===== config.mk =====
export PLATFORM = ihp-sg13g2
export DESIGN_NAME = arm_mc_ctrl
export DESIGN_NICKNAME = d
export VERILOG_FILES = /design/src/rtl/arm_mc_ctrl_pkg.sv /design/src/rtl/arm_cond_unit.sv /design/src/rtl/arm_mc_ctrl.sv
export SDC_FILE = /design/constraint.sdc
export NUM_CORES = 1
export LEC_CHECK = 0
export ABC_AREA = 1
export ABC_CLOCK_PERIOD_IN_PS = 1100
export BUFFER_PORTS_ARGS = -buffer_cell sg13g2_buf_2
export CAP_MARGIN = 10
export CORE_AREA = 22 22 85 88
export CTS_BUF_LIST = sg13g2_buf_16
export CTS_CLUSTER_DIAMETER = 80
export CTS_CLUSTER_SIZE = 5
export DETAILED_ROUTE_END_ITERATION = 8
export DIE_AREA = 0 0 107 110
export PLACE_DENSITY = 0.55
export SLEW_MARGIN = 20
export SYNTH_ARGS = -nofsm -noshare
export SYNTH_HDL_FRONTEND = slang
export SYNTH_SLANG_ARGS = --single-unit

===== constraint.sdc =====
create_clock -name clk -period 1.1 [get_ports clk]
set_input_delay 0.165 -clock clk [delete_from_list [all_inputs] [get_ports clk]]
set_output_delay 0.165 -clock clk [all_outputs]
set_load 0.01 [all_outputs]

===== src/rtl/arm_mc_ctrl_pkg.sv =====
// Shared encodings for the multicycle ARM-subset control unit: FSM states,
// datapath mux encodings, data-processing opcodes and condition evaluation.
package arm_ctrl_pkg;

    typedef enum logic [3:0] {
        S_FETCH  = 4'd0,
        S_DECODE = 4'd1,
        S_MEMADR = 4'd2,
        S_MEMRD  = 4'd3,
        S_MEMWB  = 4'd4,
        S_MEMWR  = 4'd5,
        S_EXECR  = 4'd6,
        S_EXECI  = 4'd7,
        S_ALUWB  = 4'd8,
        S_BRANCH = 4'd9
    } state_e;

    localparam logic [1:0] RES_ALUOUT    = 2'b00;
    localparam logic [1:0] RES_DATA      = 2'b01;
    localparam logic [1:0] RES_ALURESULT = 2'b10;

    localparam logic [1:0] SRCB_RD2    = 2'b00;
    localparam logic [1:0] SRCB_EXTIMM = 2'b01;
    localparam logic [1:0] SRCB_FOUR   = 2'b10;

    localparam logic [1:0] OP_DP  = 2'b00;
    localparam logic [1:0] OP_MEM = 2'b01;
    localparam logic [1:0] OP_BR  = 2'b10;

    localparam logic [3:0] CMD_AND = 4'b0000;
    localparam logic [3:0] CMD_SUB = 4'b0010;
    localparam logic [3:0] CMD_ADD = 4'b0100;
    localparam logic [3:0] CMD_CMP = 4'b1010;
    localparam logic [3:0] CMD_ORR = 4'b1100;

    localparam logic [1:0] ALU_ADD = 2'b00;
    localparam logic [1:0] ALU_SUB = 2'b01;
    localparam logic [1:0] ALU_AND = 2'b10;
    localparam logic [1:0] ALU_ORR = 2'b11;

    localparam logic [3:0] COND_AL = 4'b1110;
    localparam logic [3:0] COND_NV = 4'b1111;

    // Even codes test a base predicate, odd codes its complement (ARM pairing).
    function automatic logic cond_holds(input logic [3:0] cond, input logic [3:0] nzcv);
        logic n, z, c, v, base;
        n = nzcv[3];
        z = nzcv[2];
        c = nzcv[1];
        v = nzcv[0];
        case (cond[3:1])
            3'b000:  base = z;
            3'b001:  base = c;
            3'b010:  base = n;
            3'b011:  base = v;
            3'b100:  base = c & ~z;
            3'b101:  base = (n == v);
            3'b110:  base = ~z & (n == v);
            default: base = 1'b1;
        endcase
        if (cond == COND_NV)
            return 1'b0;
        else if (cond == COND_AL)
            return 1'b1;
        else
            return base ^ cond[0];
    endfunction

endpackage


===== src/rtl/arm_cond_unit.sv =====
// NZCV flag register plus condition evaluation; cond_ex_q_o carries the
// previous cycle's verdict so writebacks see the pre-update condition.
import arm_ctrl_pkg::*;

module arm_cond_unit #(
    parameter logic [3:0] RESET_FLAGS = 4'b0000
) (
    input  logic       clk,
    input  logic       rst,
    input  logic [3:0] cond_i,
    input  logic [3:0] alu_flags_i,
    input  logic [1:0] flag_w_i,
    output logic       cond_ex_q_o
);

    logic [3:0] flags_q, flags_d;
    logic       cond_ex;
    logic       cond_ex_q;

    assign cond_ex     = cond_holds(cond_i, flags_q);
    assign cond_ex_q_o = cond_ex_q;

    always_comb begin
        flags_d = flags_q;
        if (flag_w_i[1] && cond_ex)
            flags_d[3:2] = alu_flags_i[3:2];
        if (flag_w_i[0] && cond_ex)
            flags_d[1:0] = alu_flags_i[1:0];
    end

    always_ff @(posedge clk or posedge rst) begin
        if (rst) begin
            flags_q   <= RESET_FLAGS;
            cond_ex_q <= 1'b0;
        end else begin
            flags_q   <= flags_d;
            cond_ex_q <= cond_ex;
        end
    end

endmodule


===== src/rtl/arm_mc_ctrl.sv =====
// Multicycle control FSM and ALU decoder for the ARM-subset core; drives all
// datapath selects and gates write enables with the registered condition.
import arm_ctrl_pkg::*;

module arm_mc_ctrl #(
    parameter logic [3:0] RESET_FLAGS = 4'b0000
) (
    input  logic       clk,
    input  logic       reset,
    input  logic [3:0] Cond,
    input  logic [1:0] Op,
    input  logic [5:0] Funct,
    input  logic [3:0] Rd,
    input  logic [3:0] ALUFlags,
    output logic       PCWrite,
    output logic       MemWrite,
    output logic       RegWrite,
    output logic       IRWrite,
    output logic       AdrSrc,
    output logic [1:0] ResultSrc,
    output logic       ALUSrcA,
    output logic [1:0] ALUSrcB,
    output logic [1:0] ImmSrc,
    output logic [1:0] RegSrc,
    output logic [1:0] ALUControl
);

    state_e     state_q, state_d;
    logic       ir_write, next_pc, reg_w, mem_w, alu_op, branch;
    logic       no_write, pcs, cond_ex_q;
    logic [1:0] flag_w;
    logic [3:0] cmd;

    assign cmd = Funct[4:1];

    always_ff @(posedge clk or posedge reset) begin
        if (reset)
            state_q <= S_FETCH;
        else
            state_q <= state_d;
    end

    always_comb begin
        state_d = state_q;
        case (state_q)
            S_FETCH:  state_d = S_DECODE;
            S_DECODE: begin
                case (Op)
                    OP_MEM:  state_d = S_MEMADR;
                    OP_DP:   state_d = Funct[5] ? S_EXECI : S_EXECR;
                    OP_BR:   state_d = S_BRANCH;
                    default: state_d = S_FETCH;
                endcase
            end
            S_MEMADR: state_d = Funct[0] ? S_MEMRD : S_MEMWR;
            S_MEMRD:  state_d = S_MEMWB;
            S_EXECR,
            S_EXECI:  state_d = S_ALUWB;
            default:  state_d = S_FETCH;
        endcase
    end

    always_comb begin
        AdrSrc    = 1'b0;
        ResultSrc = RES_ALUOUT;
        ALUSrcA   = 1'b0;
        ALUSrcB   = SRCB_RD2;
        ir_write  = 1'b0;
        next_pc   = 1'b0;
        reg_w     = 1'b0;
        mem_w     = 1'b0;
        alu_op    = 1'b0;
        branch    = 1'b0;
        case (state_q)
            S_FETCH: begin
                ALUSrcA   = 1'b1;
                ALUSrcB   = SRCB_FOUR;
                ResultSrc = RES_ALURESULT;
                ir_write  = 1'b1;
                next_pc   = 1'b1;
            end
            S_DECODE: begin
                ALUSrcA   = 1'b1;
                ALUSrcB   = SRCB_FOUR;
                ResultSrc = RES_ALURESULT;
            end
            S_MEMADR: ALUSrcB = SRCB_EXTIMM;
            S_MEMRD:  AdrSrc  = 1'b1;
            S_MEMWB: begin
                ResultSrc = RES_DATA;
                reg_w     = 1'b1;
            end
            S_MEMWR: begin
                AdrSrc = 1'b1;
                mem_w  = 1'b1;
            end
            S_EXECR: alu_op = 1'b1;
            S_EXECI: begin
                ALUSrcB = SRCB_EXTIMM;
                alu_op  = 1'b1;
            end
            S_ALUWB: reg_w = 1'b1;
            S_BRANCH: begin
                ALUSrcB   = SRCB_EXTIMM;
                ResultSrc = RES_ALURESULT;
                branch    = 1'b1;
            end
            default: ;
        endcase
    end

    always_comb begin
        ALUControl = ALU_ADD;
        flag_w     = 2'b00;
        if (alu_op) begin
            case (cmd)
                CMD_ADD: ALUControl = ALU_ADD;
                CMD_SUB: ALUControl = ALU_SUB;
                CMD_AND: ALUControl = ALU_AND;
                CMD_ORR: ALUControl = ALU_ORR;
                CMD_CMP: ALUControl = ALU_SUB;
                default: ALUControl = ALU_ADD;
            endcase
            flag_w[1] = Funct[0];
            flag_w[0] = Funct[0] & ((cmd == CMD_ADD) | (cmd == CMD_SUB) | (cmd == CMD_CMP));
        end
    end

    // The instruction stays in IR through ALUWB, so CMP is recognised from the fields directly.
    assign no_write = (Op == OP_DP) & (cmd == CMD_CMP);

    assign ImmSrc = Op;
    assign RegSrc = {(Op == OP_MEM) & ~Funct[0], (Op == OP_BR)};

    assign pcs      = (reg_w & (Rd == 4'd15)) | branch;
    assign PCWrite  = ~reset & (next_pc | (pcs & cond_ex_q));
    assign MemWrite = ~reset & mem_w & cond_ex_q;
    assign RegWrite = ~reset & reg_w & cond_ex_q & ~no_write;
    assign IRWrite  = ~reset & ir_write;

    arm_cond_unit #(
        .RESET_FLAGS(RESET_FLAGS)
    ) u_cond (
        .clk        (clk),
        .rst        (reset),
        .cond_i     (Cond),
        .alu_flags_i(ALUFlags),
        .flag_w_i   (flag_w),
        .cond_ex_q_o(cond_ex_q)
    );

endmodule


==> summary.txt, run 1 <==
Status
  • Status: complete, no violations

Power
  • Power Dens Cells: 993 nW/um^2
  • Register share of total power: 0.369
  • Worst vdd ir: 5.86 mV
  • Pwr Total: 0.00187 W
  • Combinational share of power: 0.359
  • Clock power share: 0.272
  • Switching Share: 0.295
  • Leakage Power: between 100 and 150 nW
  • Power Internal: ~0.0013 W
  • Net Sw Power: 0.000552 W

GRT
  • Total global-route track usage: 0.0392
  • Vias in the first global route: 830
  • Pin count of the biggest net entering global routing: 9
  • First-pass GRT wire length: between 4 and 5 mm
  • Initial antenna violation count: 0
  • Grt total ovfl: 0

Clock tree
  • Root Buffer Master: buf_16
  • Cts bufs inserted: 3
  • CTS tree: done
  • Clock buffer depth: 2
  • Clock Sinks: 9
  • H-tree levels: 1
  • Clk pin slew, worst setup/hold paths: 0.02 ns
  • Clk Latency, worst-skew pair: about 0.12 ns

Synth
  • Seq cells post-synth: 9
  • Warnings, synthesis: 1
  • Avg Cell Area, Syn: ~12 sq um
  • Syn Nets: roughly 130
  • Synthesized instance count: 111
  • Ys flop type: dfrbpq_1
  • Post-synthesis sequential area ratio: 0.334
  • Mapped Area: about 1300 sq um
  • Yosys cell types: 17

Hold path
  • Hold crit path type: input pin to register

Timing
  • Least-Margin Pin Slew: approximately 0.22 ns
  • Final Critical Period: between 1 and 1.5 ns
  • Total Neg Setup Slack: 0 ns
  • Final setup vio count: 0
  • Tcrit/Tclk final: 0.950
  • Pins over their slew limit: 0
  • Clock skew: around 0.0013 ns
  • RSZ-0062 raised after global routing: yes
  • Max-fanout violation count: 0
  • Relative slew slack: 0.912
  • Fmax: 957 MHz
  • Hold Vio Cnt, Final: 0

Cells and area
  • Final #Nets: 181
  • Post-route insts no fill: roughly 160
  • Fraction of layout cells with a size suffix above 1: 0.456
  • Fin util: 0.466
  • Filler cells: ~280
  • N_diodes: 0
  • Area growth from synthesis to layout: 42.4%

Worst setup path
  • Critical path arrival: between 0.8 and 0.9 ns
  • RR Startpoint: state_q[3]
  • Crit path kind: register to primary output
  • Critical Path Fanout Max: 4
  • Flop2flop setup slack: roughly 0.10 ns
  • Crit. Startpoint: state_q[3]
  • Reg2reg end: u_cond.flags_q[0]
  • Crit path to: PCWrite
  • R2r worst-path depth: 9
  • Setup crit end kind: primary output
  • Worst Path Required: between 0.9 and 1 ns
  • CP Launch Type: register

Placement
  • IO Port Bufs: 37
  • Detailed Place HPWL: ~2.7 mm
  • GP Congestion: approximately 0.54
  • Dpl cells: ~150

Route
  • Drt pass-1 iters: 4
  • WL final: between 3 and 4 mm
  • DR DRC count: 0
  • Vias: 791
  • Iter 0 DRT Violations: 37
  • Final ANT Viol Nets: 0
  • Routed length per instance: just over 20 microns
  • Vias per Instance: about 5.0

Floorplan
  • Die height: around 110 microns
  • Core area: just over 4000 sq um
  • Ports: 38
  • Num rows: 17
  • Tap Count: 0
  • Initial Utilization: 0.327
  • Chip width: between 100 and 150 microns
  • Overall die area: roughly 12000 sq um

Job
  • Max-cap violations: 0
## sequential cells by signal, summed over array words and instances (netlist names)
signal              flops
state_q                 4
u_cond.flags_q          4
u_cond.cond_ex_q_o      1
## cell families (layout without fill, tap and decap cells)
family | Yosys count | after routing | share of synthesized area
buffers and inverters | 22 | 69 | 0.103
AND/OR/NAND/NOR | 67 | 67 | 0.466
flip-flops | 9 | 9 | 0.334
XOR/XNOR | 2 | 2 | 0.0220
AO/OA/AOI/OAI | 11 | 11 | 0.0755
## worst min path at each step
stage          slack, ns  cells past startpoint              start                end
6_report            0.22                      3        ALUFlags[2]  u_cond.flags_q[2]
2_1_floorplan       0.25                      1              Op[0]         state_q[2]
3_3_place_gp        0.30                      2  u_cond.flags_q[1]  u_cond.flags_q[1]
5_1_grt             0.23                      3        ALUFlags[1]  u_cond.flags_q[1]
3_5_place_dp        0.29                      2  u_cond.flags_q[1]  u_cond.flags_q[1]
4_1_cts             0.22                      3        ALUFlags[2]  u_cond.flags_q[2]
## metal layers
metal,track usage,vias up,wire [microns]
Metal5,0,-,0
Metal4,0,0,6
Metal3,0.0615,4,1390
Metal2,0.0993,332,1870
Metal1,-,455,-
## cell type report
type | count | area (sq um) | area share
inverters | 19 | 120 | 0.0636
flip-flops and latches | 9 | 446 | 0.237
clock buffers | 3 | 136 | 0.0723
clock inverters | 1 | 5.44 | 0.00289
repair buffers | 46 | 401 | 0.213
multi-input cells | 80 | 773 | 0.411
## critical path, cell delays in order (launching register included)
cell,delay (ns)
dfrbpq_1,0.20
nor2_1,0.10
inv_1,0.09
nor3_1,0.15
nor2_1,0.07
o21ai_1,0.04
buf_2,0.11
## cells in the final DEF (no fill, tap or decap), types with 4 or more instances in the layout
master	n
nand3_1	7
nand2b_1	4
nor2_1	7
dfrbpq_1	6
nand2_2	10
nand4_1	5
o21ai_1	7
buf_2	37
nor3_1	5
inv_1	15
nand2_1	15
nor2_2	9
buf_1	9
## metrics by stage
stage / worst slack (ns) / hold WS [ns] / area [sq um]
floorplan: 0.274 / 0.246 / 1320
global placement: 0.125 / 0.298 / 1640
detailed placement: 0.112 / 0.295 / 1640
CTS: 0.0259 / 0.219 / 1790
global route: -0.00674 / 0.231 / 1880
finish: 0.0549 / 0.222 / 1880
## repair_timing
action | in CTS | in global routing
gates resized for setup | 1 | 10
setup buffers | 0 | 8
setup endpoints to repair | 1 | 2
hold buffers | 0 | 0
pin swaps | 0 | 2
## cell usage after synthesis (3+ instances only)
cell / number / area share
a21oi_1: 4 / 0.027
buf_1: 3 / 0.016
dfrbpq_1: 9 / 0.33
inv_1: 17 / 0.070
nand2_1: 15 / 0.082
nand2_2: 10 / 0.082
nand2b_1: 5 / 0.034
nand3_1: 7 / 0.048
nand4_1: 5 / 0.041
nor2_1: 8 / 0.044
nor2_2: 8 / 0.066
nor3_1: 7 / 0.048
o21ai_1: 7 / 0.048
## power groups by stage
stage / sequential [W] / combinational, W / clock, W
finish: 0.000689 / 0.000671 / 0.000507
global route: 0.000701 / 0.000757 / 0.000525
CTS: 0.000682 / 0.000592 / 0.000513
detailed placement: 0.000682 / 0.000587 / 0
global placement: 0.000681 / 0.000582 / 0
floorplan: 0.000660 / 0.000376 / 0
Power figures use the tool's default switching activity.
==> run 2: changes to the inputs <==
--- a/config.mk
+++ b/config.mk
@@ -9,12 +9,12 @@
 export ABC_CLOCK_PERIOD_IN_PS = 1100
 export BUFFER_PORTS_ARGS = -buffer_cell sg13g2_buf_2
 export CAP_MARGIN = 10
-export CORE_AREA = 22 22 85 88
+export CORE_AREA = 20 20 83 86
 export CTS_BUF_LIST = sg13g2_buf_16
 export CTS_CLUSTER_DIAMETER = 80
 export CTS_CLUSTER_SIZE = 5
 export DETAILED_ROUTE_END_ITERATION = 8
-export DIE_AREA = 0 0 107 110
+export DIE_AREA = 0 0 103 106
 export PLACE_DENSITY = 0.55
 export SLEW_MARGIN = 20
 export SYNTH_ARGS = -nofsm -noshare
==> run 2 against run 1 <==
Utilization rose by 1.8 points. Register-to-register slack improved by 0.08 ns. Routed wire length is 8.4% lower. Power decreased by 2.9%. Largest cell class unchanged. Highest routed layer unchanged.
==> summary.txt, run 2 (synthesized netlist as in run 1, its figures left out) <==
Route
  • Routed wl Metal4: 19 microns
  • WL Metal2: between 1 and 1.5 mm
  • DR DRC count: 0
  • Metal3 WL: between 1.5 and 2 mm
  • Iter 0 DRT Violations: 17
  • Routed length per instance: a little under 20 microns
  • Vias per Instance: slightly above 5
  • Drt pass-1 iters: 4
  • Vias: roughly 780
  • WL final: between 2 and 3 mm
  • Final ANT Viol Nets: 0

Worst setup path
  • Cell Chain, Critical Path: nor2_1 > inv_1 > nor3_1 > nor2_1 > o21ai_1 > buf_2
  • Crit path kind: register to primary output
  • Critical Path Fanout Max: 4
  • Critical path arrival: between 0.8 and 0.9 ns
  • Worst path depth: 6
  • Worst Path Buf+Inv: 2
  • CP Launch Type: register
  • Crit-path slowest cell: dfrbpq_2
  • Reg2reg end: u_cond.flags_q[0]
  • Crit path to: PCWrite
  • Setup crit end kind: primary output
  • Crit path max-delay family: simple AND/OR/NAND/NOR gates
  • Worst Path Required: roughly 0.94 ns
  • R2r worst-path depth: 8
  • Flop2flop setup slack: around 0.18 ns
  • Cell mode on critical path: nor2_1
  • RR Startpoint: u_cond.flags_q[3]
  • CP peak stage delay: approximately 0.19 ns
  • Crit. Startpoint: state_q[3]

Job
  • Max-cap violations: 0

Clock tree
  • Clock Sinks: 9
  • Clk Latency, worst-skew pair: 0.12 ns
  • Clock buffer depth: 2
  • Root Buffer Master: buf_16
  • Clk pin slew, worst setup/hold paths: roughly 0.020 ns
  • CTS tree: done
  • H-tree levels: 1
  • Cts bufs inserted: 3

Cells and area
  • N_diodes: 0
  • Commonest non-fill, non-tap cell in the layout: buf_2
  • Fraction of layout cells with a size suffix above 1: 0.477
  • Final #Nets: roughly 170
  • Most frequent cells in the layout: buf_2 (37), inv_1 (16), nand2_1 (15)
  • Area growth from synthesis to layout: 38.3%

Placement
  • GP Congestion: ~0.54
  • Detailed Place HPWL: ~2.6 mm
  • Pre-CTS setup slack: between 0.1 and 0.15 ns
  • IO Port Bufs: 37

Timing
  • Least-Margin Pin Slew: 0.189 ns
  • Hold Vio Cnt, Final: 0
  • Final Critical Period: ~1.0 ns
  • Final setup vio count: 0
  • Clock skew: roughly 0.00095 ns
  • Final hold slack: 0.226 ns
  • Max-fanout violation count: 0
  • Relative slew slack: 0.925
  • RSZ-0062 raised after global routing: yes
  • Fmax: 956 MHz
  • Final WS setup: between 0.05 and 0.06 ns
  • Pins over their slew limit: 0
  • Tcrit/Tclk final: 0.951

GRT
  • Vias in the first global route: roughly 900
  • Grt total ovfl: 0
  • Total global-route track usage: 0.0407
  • First-pass GRT wire length: a little under 5 mm
  • Initial antenna violation count: 0
  • Pin count of the biggest net entering global routing: 8

Power
  • Leakage Power: approximately 130 nW
  • Pwr Total: 0.00181 W
  • Worst vdd ir: between 3 and 4 mV
  • Power Dens Cells: ~990 nW/um^2

Floorplan
  • Chip width: just over 100 microns
  • Die height: 106 microns
  • Core area: approximately 3800 sq um
  • Tap Count: 0
  • Num rows: 16
  • Overall die area: ~11000 sq um
  • Initial Utilization: 0.350
  • Ports: 38

Hold path
  • Hold crit path type: input pin to register

Status
  • Status: complete, no violations
==> run 2: changes by cell type in the layout (fill, tap and decap cells not counted) <==
| cell | before | now |
|---|---|---|
| dfrbpq_2 | 3 | 4 |
| buf_1 | 9 | 2 |
| dfrbpq_1 | 6 | 5 |
| nor3_1 | 5 | 6 |
| inv_2 | 3 | 2 |
| inv_1 | 15 | 16 |
| nor2_2 | 9 | 10 |
| nor2_1 | 7 | 6 |
| nor3_2 | 2 | 1 |
==> run 2: per-layer routing <==
| metal | up-vias | GRT usage | part of all wire |
|---|---|---|---|
| Metal5 | - | 0 | 0 |
| Metal4 | 0 | 0 | 0.0064 |
| Metal3 | 4 | 0.0688 | 0.50 |
| Metal2 | 338 | 0.0984 | 0.49 |
| Metal1 | 437 | - | - |
==> run 2: timing repair <==
item	CTS	global route
hold buffers	0	0
endpoints found under the setup margin	0	3
gates resized for setup	0	11
setup buffers	0	1
==> run 2: cell type report <==
type,count,area (sq um)
fill,242,1950
multi-input combinational,80,769
clock inverter,1,5.44
sequential,9,448
timing repair buffer,39,350
inverter,19,118
clock buffer,3,136
==> run 2: worst min-delay path, stage by stage <==
cell,delay [ns]
buf_2,0.06
nand4_1,0.04
nand2_1,0.05
==> run 2: metrics by stage <==
step | std cells | area [sq um] | utilization | TNS [ns]
global placement | 146 | 1640 | 0.435 | 0
floorplan | 111 | 1320 | - | 0
detailed placement | 146 | 1640 | 0.435 | 0
finish | 151 | 1830 | 0.484 | 0
global route | 151 | 1830 | 0.484 | -0.0489
CTS | 150 | 1780 | 0.473 | 0
==> run 2: worst min-delay path by stage <==
stage,startpoint,to,slack [ns],cells after the start
6_report,ALUFlags[1],u_cond.flags_q[1],0.23,3
5_1_grt,ALUFlags[1],u_cond.flags_q[1],0.23,3
4_1_cts,ALUFlags[1],u_cond.flags_q[1],0.22,3
3_5_place_dp,u_cond.flags_q[1],u_cond.flags_q[1],0.29,2
3_3_place_gp,u_cond.flags_q[1],u_cond.flags_q[1],0.30,2
2_1_floorplan,Op[0],state_q[2],0.25,1
==> run 2: report_power, final <==
part	total [W]	switching [W]	internal, W
combinational	0.000611	0.000344	0.000267
sequential	0.000692	0.0000761	0.000616
clock	0.000510	0.000111	0.000399
total	0.00181	0.000531	0.00128
==> run 3: changes to the inputs <==
--- a/config.mk
+++ b/config.mk
@@ -15,8 +15,9 @@
 export CTS_CLUSTER_SIZE = 5
 export DETAILED_ROUTE_END_ITERATION = 8
 export DIE_AREA = 0 0 103 106
-export PLACE_DENSITY = 0.55
+export PLACE_DENSITY = 0.59
 export SLEW_MARGIN = 20
 export SYNTH_ARGS = -nofsm -noshare
 export SYNTH_HDL_FRONTEND = slang
+export SYNTH_HIERARCHICAL = 1
 export SYNTH_SLANG_ARGS = --single-unit
==> run 3 against run 2 <==
Routed wire length increased by 8.7%. Worst setup slack gained 0.061 ns. Combinational power is 2% lower. Count of clock-buffer cells in the layout stayed put. Via count is 8.5% higher. Utilization grew 2.8 points. Final area rose by 5.9%. Critical endpoint is now ALUControl[0]. Area after synthesis up 10%.
==> summary.txt, run 3 <==
Status
  • Status: complete, no violations

Route
  • DR DRC count: 0
  • WL final: between 3 and 4 mm
  • Vias per Instance: 5.15
  • Final ANT Viol Nets: 0
  • Routed length per instance: just under 20 microns
  • Vias: 845
  • Iter 0 DRT Violations: 37
  • Drt pass-1 iters: 4

Floorplan
  • Ports: 38
  • Die height: between 100 and 150 microns
  • Tap Count: 0
  • Chip width: between 100 and 150 microns
  • Overall die area: about 11000 sq um
  • Initial Utilization: 0.386
  • Num rows: 16
  • Core area: about 3800 sq um

Synth
  • Mapped Area: between 1000 and 1500 sq um
  • Syn Nets: between 100 and 150
  • Avg Cell Area, Syn: about 12 sq um
  • Yosys cell types: 22
  • Warnings, synthesis: 4
  • Post-synthesis sequential area ratio: 0.303
  • Top cells by count, synth: nand2_1 (22), nand3_1 (17), nand2_2 (15), inv_1 (11), nor2_1 (11)
  • Cell taking the most area after synthesis: dfrbpq_1
  • Seq cells post-synth: 9
  • Ys flop type: dfrbpq_1
  • Synthesized instance count: 124
  • Most frequent cell after synthesis: nand2_1
  • Synth top area share: 0.303
  • Top post-synthesis cells by area: dfrbpq_1 (30%), nand2_2 (11%), nand2_1 (11%), nand3_1 (11%), nor2_2 (6.7%)

Timing
  • Hold Vio Cnt, Final: 0
  • Fmax: 1020 MHz
  • Final setup vio count: 0
  • RSZ-0062 raised after global routing: no
  • Clock skew: approximately 0.00086 ns
  • Least-Margin Pin Slew: 0.132 ns
  • Total Neg Setup Slack: 0 ns
  • Pins over their slew limit: 0
  • Tcrit/Tclk final: 0.896
  • Final hold slack: between 0.2 and 0.25 ns
  • Max-fanout violation count: 0
  • Relative slew slack: 0.947
  • Final Critical Period: between 0.9 and 1 ns

Cells and area
  • Fin util: 0.513
  • Most frequent cells in the layout: buf_2 (38), nand2_1 (22), nand3_1 (17)
  • Fraction of layout cells with a size suffix above 1: 0.470
  • Filler cells: approximately 230
  • N_diodes: 0
  • Final #Nets: ~190
  • Commonest non-fill, non-tap cell in the layout: buf_2
  • Post-route insts no fill: roughly 160
  • Area growth from synthesis to layout: 32.8%

Clock tree
  • Clk pin slew, worst setup/hold paths: about 0.02 ns
  • Clk Latency, worst-skew pair: between 0.1 and 0.15 ns
  • Cts bufs inserted: 3
  • Post-CTS Setup Repair Bufs: 0
  • Clock Sinks: 9
  • H-tree levels: 1
  • Root Buffer Master: buf_16
  • CTS Hold Bufs: 0
  • CTS tree: done
  • Clock buffer depth: 2

Worst setup path
  • Critical path arrival: 0.82 ns
  • Critical Path Fanout Max: 5
  • CP Launch Type: register
  • Crit path kind: register to primary output
  • Worst Path Required: between 0.9 and 1 ns
  • Setup crit end kind: primary output

Power
  • Leakage Power: approximately 130 nW
  • Register share of total power: 0.377
  • Net Sw Power: about 0.00053 W
  • Combinational share of power: 0.337
  • Worst vdd ir: about 8.9 mV
  • Clock power share: 0.286
  • Power Dens Cells: slightly above 900 nW/um^2
  • Pwr Total: roughly 0.0018 W
  • Power Internal: ~0.0012 W
  • Switching Share: 0.301

Placement
  • Detailed Place HPWL: ~2.9 mm
  • Dpl cells: 160
  • GP Congestion: around 0.55
  • IO Port Bufs: 37

GRT
  • Grt total ovfl: 0
  • Pin count of the biggest net entering global routing: 7
  • First-pass GRT wire length: 5.32 mm
  • Vias in the first global route: between 900 and 1000
  • Total global-route track usage: 0.0443
  • Initial antenna violation count: 0

Job
  • Max-cap violations: 0

Hold path
  • Hold crit path type: input pin to register
-- run 3: final cells by class --
class / instances / area [sq um] / share of cell area
clock buffers: 3 / 136 / 0.0704
clock inverters: 1 / 5.44 / 0.00281
flip-flops and latches: 9 / 446 / 0.231
repair buffers: 39 / 352 / 0.182
inverters: 18 / 129 / 0.0666
multi-input cells: 94 / 865 / 0.447
-- run 3: per-stage QoR --
stage	instance area, sq um	setup slack [ns]
after floorplan	1460	0.209
after CTS	1930	0.0205
after detailed placement	1790	0.131
after global routing	1930	0.0173
final	1930	0.115
after global placement	1790	0.180
-- run 3: final timing paths --
kind,startpoint,end,slack [ns],cells past startpoint
max,state_q[2],ALUControl[0],0.11,6
min,ALUFlags[2],u_cond/flags_q[2],0.22,3
max reg2reg,u_cond/flags_q[0],u_cond/flags_q[0],0.16,11
min reg2reg,u_cond/flags_q[2],u_cond/flags_q[2],0.29,2
max in group asynchronous,reset,state_q[1],0.62,3
min in group asynchronous,reset,state_q[2],0.32,2
-- run 3: layer usage --
metal,part of all wire,GRT usage,vias up,routed length (microns)
Metal5,0,0,-,0
Metal4,0.0022,0,0,7
Metal3,0.48,0.0724,4,1570
Metal2,0.51,0.110,367,1670
Metal1,-,-,474,-
-- run 3: what timing repair did --
action / 4_1_cts / 5_1_grt
endpoints found under the hold margin: 0 / 0
endpoints found under the setup margin: 0 / 5
resized for setup: 0 / 4
-- run 3: worst max-delay path: stages, from the launching register on --
cell,delay [ns]
dfrbpq_2,0.22
nand2_2,0.09
nor2_2,0.06
buf_2,0.09
inv_1,0.05
a21oi_1,0.08
buf_2,0.11
-- run 3: kinds of logic after synthesis --
kind of cell | Yosys count | share of synthesized area
AOI/OAI and AO/OA | 12 | 0.0809
DFF | 9 | 0.303
and+or+nand+nor | 81 | 0.503
buffers and inverters | 21 | 0.103
xor gates and xnor gates | 1 | 0.00996
-- run 3: power groups by stage --
stage	sequential, W	clock [W]	combinational, W
floorplan	0.000650	0	0.000405
global placement	0.000662	0	0.000599
detailed placement	0.000665	0	0.000602
CTS	0.000662	0.000513	0.000604
global route	0.000681	0.000522	0.000678
finish	0.000669	0.000507	0.000598
